<file path="src/rtl/vram_write_buffer.sv">
// vram_write_buffer
// CPU-side posted write port for text-mode VRAM. CPU register writes build
// {plane, address, data} entries in a small FIFO; the FIFO is drained into
// the character/attribute planes only while the CRTC is outside the active
// display area, using a four-state SETUP/STROBE/HOLD/IDLE bus cycle.
// ADDR_WIDTH is expected to lie in 9..16 (the high pointer byte is loaded
// from cpu_data[ADDR_WIDTH-9:0]).

module vram_write_buffer #(
    parameter int DEPTH      = 4,
    parameter int ADDR_WIDTH = 11
) (
    input  logic                  clk,
    input  logic                  reset,
    input  logic [7:0]            cpu_data,
    input  logic [1:0]            cpu_address,
    input  logic                  n_write,
    input  logic                  display_active,
    output logic [ADDR_WIDTH-1:0] vram_address,
    output logic [7:0]            vram_data,
    output logic                  n_char_we,
    output logic                  n_attr_we,
    output logic                  bus_grant,
    output logic                  fifo_full,
    output logic                  overflow
);

    localparam int PTR_W = $clog2(DEPTH);
    localparam int CNT_W = PTR_W + 1;
    localparam logic [CNT_W-1:0] DEPTH_C = CNT_W'(DEPTH);

    // Plane encoding inside a FIFO entry.
    localparam logic PLANE_CHAR = 1'b0;
    localparam logic PLANE_ATTR = 1'b1;

    typedef struct packed {
        logic                  plane;
        logic [ADDR_WIDTH-1:0] addr;
        logic [7:0]            data;
    } entry_t;

    typedef enum logic [1:0] {
        S_IDLE,
        S_SETUP,
        S_STROBE,
        S_HOLD
    } state_t;

    // ------------------------------------------------------------------
    // State
    // ------------------------------------------------------------------
    logic                  n_write_q;
    logic [ADDR_WIDTH-1:0] pointer_q,      pointer_d;
    logic                  overflow_q,     overflow_d;
    logic [PTR_W-1:0]      wr_ptr_q,       wr_ptr_d;
    logic [PTR_W-1:0]      rd_ptr_q,       rd_ptr_d;
    logic [CNT_W-1:0]      count_q,        count_d;
    logic                  fifo_full_q,    fifo_full_d;
    state_t                state_q,        state_d;
    logic [ADDR_WIDTH-1:0] vram_address_q, vram_address_d;
    logic [7:0]            vram_data_q,    vram_data_d;
    logic                  n_char_we_q,    n_char_we_d;
    logic                  n_attr_we_q,    n_attr_we_d;
    logic                  bus_grant_q,    bus_grant_d;

    entry_t                mem [DEPTH];

    // ------------------------------------------------------------------
    // Decode
    // ------------------------------------------------------------------
    logic   write_event;
    logic   push_req;
    logic   push_accept;
    logic   push_drop;
    logic   pop;
    entry_t push_entry;
    entry_t head;

    assign head = mem[rd_ptr_q];

    // Write-event detection, register map and push acceptance.
    always_comb begin
        // NOTE: every always_comb output gets a default first so no path leaves it unassigned (no latch).
        pointer_d  = pointer_q;
        overflow_d = overflow_q;
        push_entry = '{plane: cpu_address[0], addr: pointer_q, data: cpu_data};

        // One event per falling edge of the strobe, however long it is held.
        write_event = n_write_q & ~n_write;
        push_req    = write_event & cpu_address[1];
        pop         = (state_q == S_HOLD);
        // A full FIFO still takes a push when the head leaves in the same cycle.
        push_accept = push_req & ((count_q < DEPTH_C) | pop);
        push_drop   = push_req & ~push_accept;

        if (write_event) begin
            case (cpu_address)
                2'd0: pointer_d[7:0] = cpu_data;
                2'd1: begin
                    pointer_d[ADDR_WIDTH-1:8] = cpu_data[ADDR_WIDTH-9:0];
                    overflow_d                = 1'b0;
                end
                2'd2: ;
                2'd3: pointer_d = pointer_q + ADDR_WIDTH'(1);
                default: ;
            endcase
        end

        if (push_drop) begin
            overflow_d = 1'b1;
        end
    end

    // FIFO pointer and occupancy bookkeeping.
    always_comb begin
        wr_ptr_d = wr_ptr_q;
        rd_ptr_d = rd_ptr_q;
        count_d  = count_q;

        if (push_accept) begin
            wr_ptr_d = wr_ptr_q + PTR_W'(1);
        end
        if (pop) begin
            rd_ptr_d = rd_ptr_q + PTR_W'(1);
        end

        case ({push_accept, pop})
            2'b10:   count_d = count_q + CNT_W'(1);
            2'b01:   count_d = count_q - CNT_W'(1);
            default: count_d = count_q;
        endcase

        fifo_full_d = (count_d == DEPTH_C);
    end

    // Bus-cycle FSM: next state plus the registered VRAM-side outputs.
    always_comb begin
        state_d        = state_q;
        vram_address_d = vram_address_q;
        vram_data_d    = vram_data_q;
        n_char_we_d    = 1'b1;
        n_attr_we_d    = 1'b1;
        bus_grant_d    = 1'b0;

        case (state_q)
            S_IDLE: begin
                // display_active is only consulted here; a started cycle always finishes.
                if ((count_q != '0) && !display_active) begin
                    state_d        = S_SETUP;
                    bus_grant_d    = 1'b1;
                    vram_address_d = head.addr;
                    vram_data_d    = head.data;
                end
            end
            S_SETUP: begin
                state_d     = S_STROBE;
                bus_grant_d = 1'b1;
                n_char_we_d = (head.plane != PLANE_CHAR);
                n_attr_we_d = (head.plane != PLANE_ATTR);
            end
            S_STROBE: begin
                state_d     = S_HOLD;
                bus_grant_d = 1'b1;
            end
            S_HOLD: begin
                state_d = S_IDLE;
            end
            default: begin
                state_d = S_IDLE;
            end
        endcase
    end

    // ------------------------------------------------------------------
    // Registers
    // ------------------------------------------------------------------

    // Control state and registered outputs; reset drops the bus immediately.
    always_ff @(posedge clk or posedge reset) begin
        // NOTE: sequential state uses non-blocking assignments so every flop samples pre-edge values.
        if (reset) begin
            n_write_q      <= 1'b1;
            pointer_q      <= '0;
            overflow_q     <= 1'b0;
            wr_ptr_q       <= '0;
            rd_ptr_q       <= '0;
            count_q        <= '0;
            fifo_full_q    <= 1'b0;
            state_q        <= S_IDLE;
            vram_address_q <= '0;
            vram_data_q    <= '0;
            n_char_we_q    <= 1'b1;
            n_attr_we_q    <= 1'b1;
            bus_grant_q    <= 1'b0;
        end else begin
            n_write_q      <= n_write;
            pointer_q      <= pointer_d;
            overflow_q     <= overflow_d;
            wr_ptr_q       <= wr_ptr_d;
            rd_ptr_q       <= rd_ptr_d;
            count_q        <= count_d;
            fifo_full_q    <= fifo_full_d;
            state_q        <= state_d;
            vram_address_q <= vram_address_d;
            vram_data_q    <= vram_data_d;
            n_char_we_q    <= n_char_we_d;
            n_attr_we_q    <= n_attr_we_d;
            bus_grant_q    <= bus_grant_d;
        end
    end

    // FIFO storage write port.
    always_ff @(posedge clk) begin
        // NOTE: storage is not reset; resetting the pointers and count is what empties the FIFO.
        if (push_accept) begin
            mem[wr_ptr_q] <= push_entry;
        end
    end

    assign vram_address = vram_address_q;
    assign vram_data    = vram_data_q;
    assign n_char_we    = n_char_we_q;
    assign n_attr_we    = n_attr_we_q;
    assign bus_grant    = bus_grant_q;
    assign fifo_full    = fifo_full_q;
    assign overflow     = overflow_q;

endmodule

</file>
<file path="config.mk">
export PLATFORM = asap7
export DESIGN_NAME = vram_write_buffer
export DESIGN_NICKNAME = d
export VERILOG_FILES = /design/src/rtl/vram_write_buffer.sv
export SDC_FILE = /design/constraint.sdc
export NUM_CORES = 1
export LEC_CHECK = 0
export BUFFER_PORTS_ARGS = -buffer_cell BUFx2_ASAP7_75t_R
export CORE_MARGIN = 0.5
export CORE_UTILIZATION = 68
export CORNER = TC
export CTS_BUF_LIST = BUFx8_ASAP7_75t_R
export DETAILED_ROUTE_END_ITERATION = 8
export GPL_TIMING_DRIVEN = 0
export PLACE_DENSITY = 0.94
export SYNTH_ARGS = -nofsm -noshare
export SYNTH_HDL_FRONTEND = slang
export SYNTH_SLANG_ARGS = --single-unit
export TNS_END_PERCENT = 1
</file>
<file path="constraint.sdc">
# times in ps, capacitances in fF
create_clock -name clk -period 555 [get_ports clk]
set_input_delay 166.5 -clock clk [delete_from_list [all_inputs] [get_ports clk]]
set_output_delay 166.5 -clock clk [all_outputs]
set_load 1 [all_outputs]
</file>
After elaboration in Yosys (flattened, before gate mapping). Memories as Yosys holds them, arrays and structs flattened. Index checks and enable logic that the tools add are counted.

Word-level logic and storage cells: 66. Output and inout bits: 24. Bits in writable memories: 80. Memories: 1. Input bits: 14. Bits in registers: 45.

Mux-type cells: 14. Add/subtract/negate cells: 5. Reductions and logical operators: 14. Order comparisons: 1. Bitwise operators: 8. Eq/ne operators: 9.

Memory list: mem (words 4, bits a word 20, read ports 1, clocked after Yosys merged registers in 0, wr ports 1, line 66) `entry_t mem [DEPTH];`.

Operators with widths (count): $pmux W8 S2 (1); $pmux W3 S2 (2); $add A11 B1 Y11 const B (1); $eq A2 B2 Y1 const B (4); $mux W1 (8); $pmux W2 S4 (1); $reduce_and A2 Y1 (4); $reduce_bool A2 Y1 (4); $eq A2 B1 Y1 const B (3); $add A2 B1 Y2 const B (2); $and A1 B1 Y1 (4); $logic_not A2 Y1 (2); $add A3 B1 Y3 const B (1); $eq A3 B3 Y1 const B (1); $lt A3 B3 Y1 const B (1); $not A1 Y1 (3); $reduce_bool A3 Y1 (1); $sub A3 B1 Y3 const B (1); $mux W2 (1); $ne A2 B2 Y1 const B (1); $pmux W1 S2 (1); $reduce_or A2 Y1 (1); $logic_and A1 B1 Y1 (1); $logic_not A1 Y1 (1); $or A1 B1 Y1 (1).

Longest topological paths before layout. Gate-level depths: netlist of run 1.

Depth in word-level cells: 8. Depth in mapped cells: 9. Mapped depth without buffers: 8.

Worst setup path after synthesis of run 1. No wires, ideal clock.

Kind: input to register. From: input port cpu_address[1]. To: register fifo_full_q (netlist: fifo_full). Slack: 163.3 ps. Stages on the path: 8. Library setup time: 18.8 ps. Data arrival time: 372.9 ps. Required time: 536.2 ps. Buffers on the path: 1. Cell sequence: BUFx3 > AOI21x1 > INVx1 > FAx1 > OA21x2 > OA211x2 > AO211x2 > OA21x2.

Cells in the longest elaborated chain, start to end: 5. Elaborated cells between the ends (all ways): 6. Classes of those cells: 3 x eq/ne; 1 x mux; 2 x bitwise.

Ends and longest elaborated chain: start: declaration (line 16) `input logic [1:0] cpu_address,`; $and A1 B1 Y1 * (line 90) `push_req = write_event & cpu_address[1];`; $and A1 B1 Y1 * (line 93) `push_accept = push_req & ((count_q < DEPTH_C) | pop);`; $eq A2 B1 Y1 or $eq A2 B2 Y1 (tied branches) (line 127) `case ({push_accept, pop})`; $pmux W3 S2 * (line 127); net count_d[2] (line 57) `logic [CNT_W-1:0] count_q, count_d;`; $eq A3 B3 Y1 * (line 133) `fifo_full_d = (count_d == DEPTH_C);`; net fifo_full_d (line 58) `logic fifo_full_q, fifo_full_d;`; end signal: assignment (line 202) `fifo_full_q <= fifo_full_d;`; end: declaration (line 58).

Mark *: on every way through the listed nets, which the timed path passes. The rest lies on a longest branch. A chain may end at the register's enable or synchronous reset.

Worst setup path after layout of run 1.
From: input port n_write. To: register fifo_full_q (netlist: fifo_full).

Cells in the longest elaborated chain, start to end: 7. Elaborated cells between the ends (all ways): 8. Classes of those cells: 3 x eq/ne; 1 x mux; 4 x bitwise.

Ends and longest elaborated chain: start: declaration (line 17) `input logic n_write,`; $not A1 Y1 * (line 89) `write_event = n_write_q & ~n_write;`; $and A1 B1 Y1 * (line 89); $and A1 B1 Y1 * (line 90); $and A1 B1 Y1 * (line 93); $eq A2 B1 Y1 or $eq A2 B2 Y1 (tied branches) (line 127); $pmux W3 S2 * (line 127); $eq A3 B3 Y1 * (line 133); net fifo_full_d (line 58).

Marks and branches as above.

==> run_results.csv, run 1 <==
group,metric,value,unit
die,vertical_die_dimension,12.55,um
die,die_area,157.4,um2
placed_design,placed_cells_incl_taps,833,
outcome,status,"finished, final reports clean",
grt,vias_in_the_first_global_route,6110,
yosys,synth_area_leaders,"DFFHQNx1_ASAP7_75t_R, DFFASRHQNx1_ASAP7_75t_R, AND4x1_ASAP7_75t_R",
route,routed_wl,1.855,mm
yosys,syn_inst,668,
die,floorplan.rows,42,
clock_tree,cts.clk_slew.worst_paths,14,ps
die,core_region_area,130.4,um2
placed_design,hpwl,1.355,mm
route,wl_per_cell,2.145,um
die,ios,38,
final_layout,layout-drive-gt1-share,0.3073,
pwr,p_leak,80.39,nW
die,start_util,0.6952,
sta,hold_violations,0,
route,number_of_optimization_iterations_in_the_first_detailed_route_pass,4,
clock_tree,tritoncts,"built",
pwr,totalPowerFinal,1.358,mW
sta,setup_repair_after_global_routing_missed_its_margin,"false",
sta,final_min_period_over_clock_period,0.6549,
yosys,yosysUniqueCellTypes,38,
yosys,synth_async_sr_flop_share,0.3600,
route,drt_iter0_markers,184,
yosys,syn-mean-instance-area,0.1357,um2
yosys,synth_largest_area_cell,"DFFHQNx1_ASAP7_75t_R",
sta,relSlewSlack,0.7268,
job,maxcap_violations,0,
route,ant_nets,0,
clock_tree,cts-resized-gates,0,
worst_setup_path,worst_setup_path_start_kind,"input pin",
clock_tree,numCtsBuffers,17,
yosys,synth-main-ff-cell,"DFFHQNx1_ASAP7_75t_R",
final_layout,final_cells,865,
yosys,ys_ff_latch,125,
placed_design,finalWeightedCongestion,0.6246,
worst_hold_path,hold_class,"reg -> reg",
grt,grt_overflow_total,0,
yosys,synth.top_cell.area_share,0.2573,
pwr,peakVddDrop,4.541,mV
placed_design,buffer_ports.inserted,36,
yosys,yosys_warnings,1,
die,fp.dieW,12.55,um
route,detail_route.vias_per_cell,7.716,
clock_tree,h_tree_level_count,4,
yosys,synth.cell_area,90.67,um2
grt,grtUsageTotal,0.1467,
worst_setup_path,critical_path.endpoint_type,"flop",
final_layout,final_nets,783,
worst_setup_path,critPathArrivalTime,407,ps
sta,pins_over_their_slew_limit,0,
sta,worstMarginPinSlew,87.42,ps
clock_tree,clock_sinks,125,
route,detail_route.drc_violations,0,
clock_tree,insertion_delay_to_the_later_sink_of_the_worst_skew_pair,64,ps
pwr,ratio_of_total_power_to_cell_area,13260,mW/mm2
final_layout,post_route_core_utilization,0.7853,
final_layout,area.growth.synth_to_final,12.96,%
sta,finalCriticalPeriod,363.5,ps
clock_tree,clock_tree.buffer_depth,2,
clock_tree,total_of_hold_buffers_inserted_after_clock_tree_synthesis,0,
yosys,synth_seq_area_share,0.4454,
clock_tree,post_cts_setup_repair_bufs,0,
final_layout,commonest_non_fill_non_tap_cells_in_the_layout,"INVx1_ASAP7_75t_R, BUFx2_ASAP7_75t_R, AND4x1_ASAP7_75t_R, DFFHQNx1_ASAP7_75t_R, AOI21x1_ASAP7_75t_R",
final_layout,mostFrequentLayoutCell,"INVx1_ASAP7_75t_R",
sta,final.setup_skew,5.441,ps
sta,timing.fmax,2751,MHz
clock_tree,library_cell_used_as_clock_root_buffer,"BUFx8_ASAP7_75t_R",
worst_setup_path,critical_path_required,598,ps
grt,grt_start_max_net_pins,30,
route,route.vias.total,6674,
worst_setup_path,timing_worst_setup_path_type,"in -> reg",
final_layout,diodes,0,
sta,final-setup-viol-count,0,
grt,grt_first_pass_wirelength,2.950,mm
worst_setup_path,biggest_fanout_along_the_worst_timing_path,9,
sta,timing.setup.tns,0,ps
cell type report:
type	instances	area, um2
Multi-Input combinational cell	380	40.42
Sequential cell	125	40.39
Fill cell	586	28.01
Buffer	66	5.628
Inverter	96	4.214
Clock buffer	23	4.024
Timing Repair Buffer	37	2.945
Tap cell	84	2.449
Tie cell	45	1.968
Clock inverter	9	0.3937
cells in the mapped netlist, types with 2 or more instances:
cell type	n
AND2x2_ASAP7_75t_R	2
OR5x1_ASAP7_75t_R	2
DFFHQNx1_ASAP7_75t_R	80
OR2x2_ASAP7_75t_R	6
XNOR2x2_ASAP7_75t_R	4
BUFx3_ASAP7_75t_R	10
NOR2x2_ASAP7_75t_R	2
OR3x1_ASAP7_75t_R	26
BUFx6f_ASAP7_75t_R	6
AOI21x1_ASAP7_75t_R	57
BUFx2_ASAP7_75t_R	48
AO32x1_ASAP7_75t_R	5
AO22x1_ASAP7_75t_R	2
NAND2x1_ASAP7_75t_R	46
OA21x2_ASAP7_75t_R	30
AO21x2_ASAP7_75t_R	19
OAI22x1_ASAP7_75t_R	3
AO21x1_ASAP7_75t_R	22
NOR2x1_ASAP7_75t_R	4
AND4x1_ASAP7_75t_R	81
OR4x1_ASAP7_75t_R	5
DFFASRHQNx1_ASAP7_75t_R	45
NAND3x2_ASAP7_75t_R	3
OA211x2_ASAP7_75t_R	43
INVx1_ASAP7_75t_R	96
AND3x1_ASAP7_75t_R	5
OAI21x1_ASAP7_75t_R	5
worst max-delay path, cell delays in order:
cell and delay (ps):
BUFx2_ASAP7_75t_R 20, NOR2x2_ASAP7_75t_R 20, AOI21x1_ASAP7_75t_R 35, INVx1_ASAP7_75t_R 21
FAx1_ASAP7_75t_R 77, NOR2x1_ASAP7_75t_R 21, OA21x2_ASAP7_75t_R 24, OA21x2_ASAP7_75t_R 20
path summary, 6_finish.rpt:
check | startpoint | to | slack, ps | cells after the start
max | n_write | fifo_full | 192 | 8
min | mem[1][10] | mem[1][10] | 54 | 1
max reg2reg | state_q[1] | fifo_full | 218 | 8
min reg2reg | mem[1][10] | mem[1][10] | 54 | 1
max in group asynchronous | reset | n_write_q | 346 | 3
min in group asynchronous | reset | vram_address[4] | 116 | 2
state kept, by name (all words and copies together) (netlist names), 2 cells and up:
| register | flops |
|---|---|
| mem | 80 |
| rd_ptr_q | 2 |
| count_q | 3 |
| vram_address | 11 |
| wr_ptr_q | 2 |
| pointer_q | 11 |
| state_q | 2 |
| vram_data | 8 |
logic make-up after synthesis:
group                    synth area share
AO/OA/AOI/OAI                      0.2330
AND/OR/NAND/NOR                    0.2016
buffers and inverters              0.1084
flip-flops                         0.4454
XOR/XNOR                         0.008844
adder cells (fa/ha/maj)          0.002251
other                           0.0004824
metal layers:
layer	track usage	routed length, um
M5	0.03424	32
M4	0.04995	252
M2	0.3163	585
M6	0	2
M3	0.3127	983
M7	0	0
power by group:
group / internal (mW) / switching (mW) / total (mW) / leakage [nW]
logic: 0.265 / 0.306 / 0.572 / 48.3
clock network: 0.142 / 0.0952 / 0.237 / 5.72
registers: 0.470 / 0.0791 / 0.549 / 26.4
metrics by stage:
stage	hold slack, ps	instance area [um2]	worst slack [ps]
3_5_place_dp	53.51	98.01	126.8
2_1_floorplan	51.61	92.60	163.3
3_3_place_gp	52.95	97.67	134.8
6_report	53.82	102.4	191.5
4_1_cts	53.69	102.4	188.5
5_1_grt	55.60	102.4	185.8
No activity file was read; power rests on OpenSTA's default activity.
==> run 2: changes to the inputs <==
Settings changed: CORE_UTILIZATION 68 to 57, PLACE_DENSITY 0.94 to 0.85.
Clock period 555 ps to 330 ps, I/O delays scaled along.
==> run 2 against run 1 <==
Clock-buffer cell count shrank 4. Largest cell class unchanged. Non-clock buffer count increased by 3. Worst hold slack got worse by 12 ps. Flip-flop and latch count stayed put. Sequential power rose by 68%. Setup slack worse by 170 ps. Via count shrank 0.76%.
==> run_results.csv, run 2 (synthesis results as in run 1) <==
group,metric,value,unit
clock_tree,tritoncts,"built",
route,routed_wl,1.848,mm
sta,hold_violations,0,
final_layout,diodes,0,
grt,grt_overflow_total,0,
grt,grt_start_max_net_pins,29,
worst_setup_path,worstSetupStartpoint,"state_q[0]",
die,vertical_die_dimension,13.61,um
grt,grtUsageTotal,0.1295,
route,number_of_optimization_iterations_in_the_first_detailed_route_pass,4,
worst_setup_path,critPathSlowestCell,"DFFASRHQNx1_ASAP7_75t_R",
worst_hold_path,hold_class,"in -> reg",
sta,worstMarginPinSlew,82.37,ps
final_layout,multiInputGateArea,40.42,um2
job,maxcap_violations,0,
final_layout,flip_flop_count_of_the_largest_register_all_copies_and_words_added,80,
worst_setup_path,regToRegStartpoint,"state_q[0]",
final_layout,final_nets,786,
clock_tree,cts.clk_slew.worst_paths,15,ps
worst_setup_path,critical_path.cell_chain,"BUFx6f > OR2x2 > AOI21x1 > INVx1 > FAx1 > OA21x2 > OA211x2 > AO211x2 > OA21x2",
pwr,ratio_of_total_power_to_cell_area,22140,mW/mm2
sta,final_min_period_over_clock_period,0.9438,
worst_setup_path,critical_path_required,376,ps
final_layout,layout-drive-gt1-share,0.3202,
worst_setup_path,worst_setup_path_start_kind,"flop",
final_layout,area.growth.synth_to_final,13.28,%
route,dr_wl_m3,948,um
worst_setup_path,rrSetupSlack,19,ps
placed_design,finalWeightedCongestion,0.6144,
sta,timing.fmax,3211,MHz
final_layout,top_register,"mem",
route,wl_m2,635,um
sta,pins_over_their_slew_limit,0,
sta,finalCriticalPeriod,311.5,ps
sta,final-setup-viol-count,0,
final_layout,final-seq-area,40.39,um2
grt,grt_first_pass_wirelength,2.967,mm
die,die_area,185.3,um2
route,wl_per_cell,2.110,um
route,detail_route.drc_violations,0,
worst_setup_path,cp-endpoint,"fifo_full",
worst_setup_path,r2r_end,"fifo_full",
clock_tree,insertion_delay_to_the_later_sink_of_the_worst_skew_pair,62,ps
clock_tree,clock_sinks,125,
route,route.vias.total,6623,
final_layout,num-fill-cells,766,
route,drt_iter0_markers,188,
final_layout,mostFrequentLayoutCell,"INVx1_ASAP7_75t_R",
pwr,p_leak,80.47,nW
worst_setup_path,cpPeakStageDelay,61,ps
worst_setup_path,cpMostUsedCell,"OA21x2_ASAP7_75t_R",
sta,final.setup_skew,3.600,ps
placed_design,buffer_ports.inserted,36,
placed_design,dpl_cell_area,98.24,um2
die,start_util,0.5827,
die,core_region_area,155.6,um2
clock_tree,cts-resized-gates,0,
sta,relSlewSlack,0.7426,
clock_tree,h_tree_level_count,4,
grt,vias_in_the_first_global_route,6073,
clock_tree,library_cell_used_as_clock_root_buffer,"BUFx8_ASAP7_75t_R",
clock_tree,clock_tree.buffer_depth,2,
worst_setup_path,critical_path.endpoint_type,"flop",
pwr,peakVddDrop,5.279,mV
final_layout,final_cell_area,102.7,um2
worst_setup_path,critPathArrivalTime,358,ps
worst_setup_path,timing_worst_setup_path_type,"reg -> reg",
die,fp.dieW,13.61,um
route,m4_wirelength,225,um
placed_design,hpwl,1.382,mm
route,detail_route.vias_per_cell,7.561,
pwr,totalPowerFinal,2.274,mW
sta,setup_repair_after_global_routing_missed_its_margin,"false",
outcome,status,"finished, final reports clean",
worst_setup_path,r2r.worst_path.cells,9,
clock_tree,numCtsBuffers,17,
worst_setup_path,biggest_fanout_along_the_worst_timing_path,10,
die,floorplan.rows,46,
die,ios,38,
final_layout,commonest_non_fill_non_tap_cells_in_the_layout,"INVx1_ASAP7_75t_R, BUFx2_ASAP7_75t_R, AND4x1_ASAP7_75t_R, DFFHQNx1_ASAP7_75t_R, AOI21x1_ASAP7_75t_R",
route,ant_nets,0,
run 2: cell types whose count changed in the layout (fill, tap and decap cells not counted), sizes merged:
cell / previous run / this run
INV: 105 / 109
BUF: 126 / 125
run 2: where the power goes:
part           switching (mW)  internal (mW)  total (mW)
Clock                   0.177          0.207       0.383
Combinational           0.513          0.457       0.970
Sequential              0.131          0.790       0.921
Total                   0.821           1.45        2.27
run 2: worst max-delay path: cells and delay by family, from the launching register on:
| kind | cells | cell delay [ps] |
|---|---|---|
| adders and majority gates | 1 | 32 |
| buffers and inverters | 2 | 44 |
| AOI/OAI and AO/OA | 5 | 125 |
| DFF | 1 | 61 |
| and+or+nand+nor | 1 | 32 |
run 2: stage by stage:
step | setup WS, ps | utilization | TNS, ps | hold slack, ps | cells
4_1_cts | 19.71 | 0.6601 | 0 | 40.90 | 876
2_1_floorplan | 5.776 | - | 0 | 51.61 | 712
3_5_place_dp | -34.88 | 0.6314 | -52.77 | 53.18 | 841
3_3_place_gp | -25.60 | 0.6292 | -91.60 | 52.94 | 840
5_1_grt | 9.692 | 0.6601 | 0 | 38.00 | 876
6_report | 18.55 | 0.6601 | 0 | 41.57 | 876
run 2: how the worst min path moves through the flow:
stage	depth (start not counted)	startpoint	endpoint	slack, ps
after detailed placement	1	mem[1][15]	mem[1][15]	53
final	1	n_write	n_write_q	42
after global placement	1	mem[1][15]	mem[1][15]	53
after CTS	1	n_write	n_write_q	41
after global routing	1	n_write	n_write_q	38
after floorplan	1	mem[1][14]	mem[1][14]	52
run 2: layout make-up:
class / instances / area share
buffer: 66 / 0.05479
clock buffer: 19 / 0.03236
clock inverter: 13 / 0.008659
inverter: 96 / 0.04102
multi-input combinational: 380 / 0.3935
sequential: 125 / 0.3932
tap: 92 / 0.02612
tie: 45 / 0.01916
timing repair buffer: 40 / 0.03123
run 2: what timing repair did:
item,in CTS,in global routing
hold buffers,0,0
setup buffers,3,0
setup endpoints to repair,1,0
run 2: metal layers:
| layer | GRT usage | part of all wire |
|---|---|---|
| M7 | 0 | 0 |
| M6 | 0 | 0 |
| M4 | 0.03001 | 0.12 |
| M5 | 0.02967 | 0.021 |
| M2 | 0.3039 | 0.34 |
| M3 | 0.2680 | 0.51 |
==> run 3: changes to the inputs <==
Settings changed: ABC_AREA set to 1, CORE_MARGIN 0.5 to not set, CORE_UTILIZATION 57 to 32, PLACE_DENSITY 0.85 to 0.56.
==> run 3 against run 2 <==
Register-to-register slack improved by 6 ps. Sequential power increased by 2.8%. Non-clock buffer count decreased by 29. Final area decreased by 2.1%. Final cell count increased by 0.91%. Fmax increased by 2.0%. Die area increased by 86%. Critical path type unchanged.
==> run_results.csv, run 3 <==
group,metric,value,unit
outcome,status,"finished, final reports clean",
grt,grtUsageTotal,0.06544,
final_layout,layout-drive-gt1-share,0.2866,
worst_setup_path,critPathArrivalTime,349,ps
worst_hold_path,hp-start,"n_write",
die,die_area,343.8,um2
worst_setup_path,critical_path.cell_chain,"NOR2x2 > INVx2 > NOR2x2 > INVx2 > FAx1 > INVx1 > AND4x1 > AOI21x1 > NOR3x1",
yosys,synth_area_leaders,"DFFHQNx1_ASAP7_75t_R, DFFASRHQNx1_ASAP7_75t_R, NOR2x1_ASAP7_75t_R",
placed_design,finalWeightedCongestion,0.5463,
worst_setup_path,timing_worst_setup_path_type,"reg -> reg",
die,core_region_area,266.8,um2
route,dr_wl_m3,809,um
worst_setup_path,critical_path_required,373,ps
worst_setup_path,cpPeakStageDelay,69,ps
grt,grt_start_max_net_pins,28,
route,m4_wirelength,103,um
sta,timing.fmax,3273,MHz
pwr,pwr-share-clk,0.176,
yosys,syn_inst,649,
final_layout,final-seq-area,40.39,um2
route,drt_iter0_markers,117,
clock_tree,total_of_hold_buffers_inserted_after_clock_tree_synthesis,0,
placed_design,hpwl,1.312,mm
sta,pins_over_their_slew_limit,0,
worst_setup_path,critical_path.endpoint_type,"flop",
final_layout,top_register,"mem",
route,route.vias.total,5605,
final_layout,mostFrequentLayoutCell,"INVx1_ASAP7_75t_R",
job,maxcap_violations,0,
grt,grt_overflow_total,0,
worst_hold_path,hold_class,"in -> reg",
clock_tree,clock_tree.buffer_depth,2,
sta,relSlewSlack,0.6844,
final_layout,flip_flop_count_of_the_largest_register_all_copies_and_words_added,80,
yosys,synth.top_cell.area_share,0.2664,
grt,grt_first_pass_wirelength,2.798,mm
pwr,peakVddDrop,5.657,mV
clock_tree,tritoncts,"built",
final_layout,final_nets,766,
pwr,cell_internal_pwr,1.462,mW
pwr,seq_power_share,0.413,
die,fp.dieW,18.54,um
die,vertical_die_dimension,18.54,um
sta,setup_repair_after_global_routing_missed_its_margin,"false",
sta,finalCriticalPeriod,305.5,ps
sta,hold_violations,0,
final_layout,num-fill-cells,1353,
worst_setup_path,critPathSlowestCell,"DFFASRHQNx1_ASAP7_75t_R",
route,routed_wl,1.781,mm
route,number_of_optimization_iterations_in_the_first_detailed_route_pass,3,
pwr,p_leak,75.38,nW
clock_tree,cts.clk_slew.worst_paths,17,ps
sta,fin_hold_ws,43.91,ps
worst_setup_path,biggest_fanout_along_the_worst_timing_path,6,
final_layout,area.growth.synth_to_final,14.79,%
route,detail_route.drc_violations,0,
yosys,synth_largest_area_cell,"DFFHQNx1_ASAP7_75t_R",
yosys,synth_async_sr_flop_share,0.3600,
yosys,synth_commonest_cells,"INVx1_ASAP7_75t_R, NOR2x1_ASAP7_75t_R, DFFHQNx1_ASAP7_75t_R",
pwr,totalPowerFinal,2.294,mW
final_layout,commonest_non_fill_non_tap_cells_in_the_layout,"INVx1_ASAP7_75t_R, NOR2x1_ASAP7_75t_R, DFFHQNx1_ASAP7_75t_R, AO21x1_ASAP7_75t_R, BUFx2_ASAP7_75t_R",
route,wl_m2,832,um
worst_setup_path,r2r_end,"fifo_full",
sta,worstMarginPinSlew,101.0,ps
worst_setup_path,regToRegStartpoint,"state_q[0]",
yosys,synth.cell_area,87.57,um2
die,start_util,0.3282,
final_layout,post_route_core_utilization,0.3767,
clock_tree,insertion_delay_to_the_later_sink_of_the_worst_skew_pair,63,ps
die,floorplan.rows,60,
sta,final_min_period_over_clock_period,0.9257,
sta,final.setup_skew,4.527,ps
yosys,most_common_cell_in_the_synthesized_netlist,"INVx1_ASAP7_75t_R",
grt,vias_in_the_first_global_route,5057,
final_layout,final_cells,884,
clock_tree,library_cell_used_as_clock_root_buffer,"BUFx8_ASAP7_75t_R",
yosys,syn-mean-instance-area,0.1349,um2
worst_setup_path,rrSetupSlack,25,ps
placed_design,placed_cells_incl_taps,850,
yosys,synth-main-ff-cell,"DFFHQNx1_ASAP7_75t_R",
worst_setup_path,r2r.worst_path.cells,9,
final_layout,diodes,0,
yosys,ys_ff_latch,125,
pwr,ratio_of_total_power_to_cell_area,22820,mW/mm2
yosys,synth_seq_area_share,0.4612,
pwr,netSwitchingPower,0.8320,mW
die,ios,38,
pwr,comb_power_share,0.411,
pwr,power.share.switching,0.3627,
clock_tree,numCtsBuffers,17,
yosys,yosysUniqueCellTypes,32,
worst_hold_path,worstHoldPathCells,1,
clock_tree,h_tree_level_count,4,
route,ant_nets,0,
placed_design,buffer_ports.inserted,36,
clock_tree,clock_sinks,125,
worst_setup_path,worst_setup_path_start_kind,"flop",
route,detail_route.vias_per_cell,6.340,
worst_hold_path,holdPathEnd,"n_write_q",
route,wl_per_cell,2.015,um
sta,final-setup-viol-count,0,
worst_setup_path,worstSetupStartpoint,"state_q[0]",
final_layout,multiInputGateArea,39.58,um2
clock_tree,cts-resized-gates,0,
yosys,yosys_warnings,1,
-- run 3: cell families (layout without fill, tap and decap cells) --
family,count (synthesis),after routing,share of synthesized area
AOI/OAI and AO/OA,241,241,0.2855
and+or+nand+nor,140,140,0.1532
buffers and inverters,135,206,0.08625
DFF,125,125,0.4612
xor gates and xnor gates,6,6,0.01099
adders and majority gates,1,1,0.002331
other,1,45,0.0004995
-- run 3: layout make-up --
| class | count | share of cell area |
|---|---|---|
| Clock buffer | 17 | 0.02959 |
| Tap cell | 120 | 0.03481 |
| Inverter | 97 | 0.04352 |
| Timing Repair Buffer | 39 | 0.03104 |
| Clock inverter | 15 | 0.01407 |
| Sequential cell | 125 | 0.4018 |
| Multi-Input combinational cell | 388 | 0.3938 |
| Buffer | 38 | 0.03177 |
| Tie cell | 45 | 0.01958 |
-- run 3: metal layers --
metal	part of all wire	global-route usage	vias up
M3	0.45	0.1188	224
M7	0	0	-
M6	0	0	0
M5	0.020	0.01585	0
M1	-	-	2248
M2	0.47	0.1701	3099
M4	0.058	0.01705	34
-- run 3: timing repair --
| item | 4_1_cts | 5_1_grt |
|---|---|---|
| setup buffers | 2 | 0 |
| endpoints found under the setup margin | 1 | 0 |
| hold endpoints to repair | 0 | 0 |
-- run 3: power by group through the flow --
stage	Sequential [mW]	Combinational [mW]	Clock [mW]
final	0.947	0.943	0.404
after global routing	0.960	0.998	0.424
after CTS	0.949	0.950	0.410
after detailed placement	0.970	0.935	0
after global placement	0.968	0.931	0
after floorplan	0.953	0.793	0
-- run 3: worst max-delay path: cells and delay by family, from the launching register on --
kind,cells,cell delay [ps]
compound gates,1,16
simple gates,4,104
buf+inv,3,66
flops,1,69
fa+ha+maj,1,27
-- run 3: through the flow --
step	setup TNS, ps	setup slack [ps]	instance area (um2)
2_1_floorplan	0	18.96	89.49
3_3_place_gp	-331.8	-40.54	95.62
3_5_place_dp	-248.4	-26.20	95.95
4_1_cts	0	23.30	100.5
5_1_grt	0	9.505	100.5
6_report	0	24.51	100.5
-- run 3: worst max path at each step --
| stage | end | slack (ps) | cells after the start |
|---|---|---|---|
| floorplan | fifo_full | 19 | 9 |
| global placement | n_attr_we | -41 | 2 |
| detailed placement | fifo_full | -26 | 10 |
| CTS | fifo_full | 23 | 9 |
| global route | fifo_full | 10 | 9 |
| finish | fifo_full | 25 | 9 |
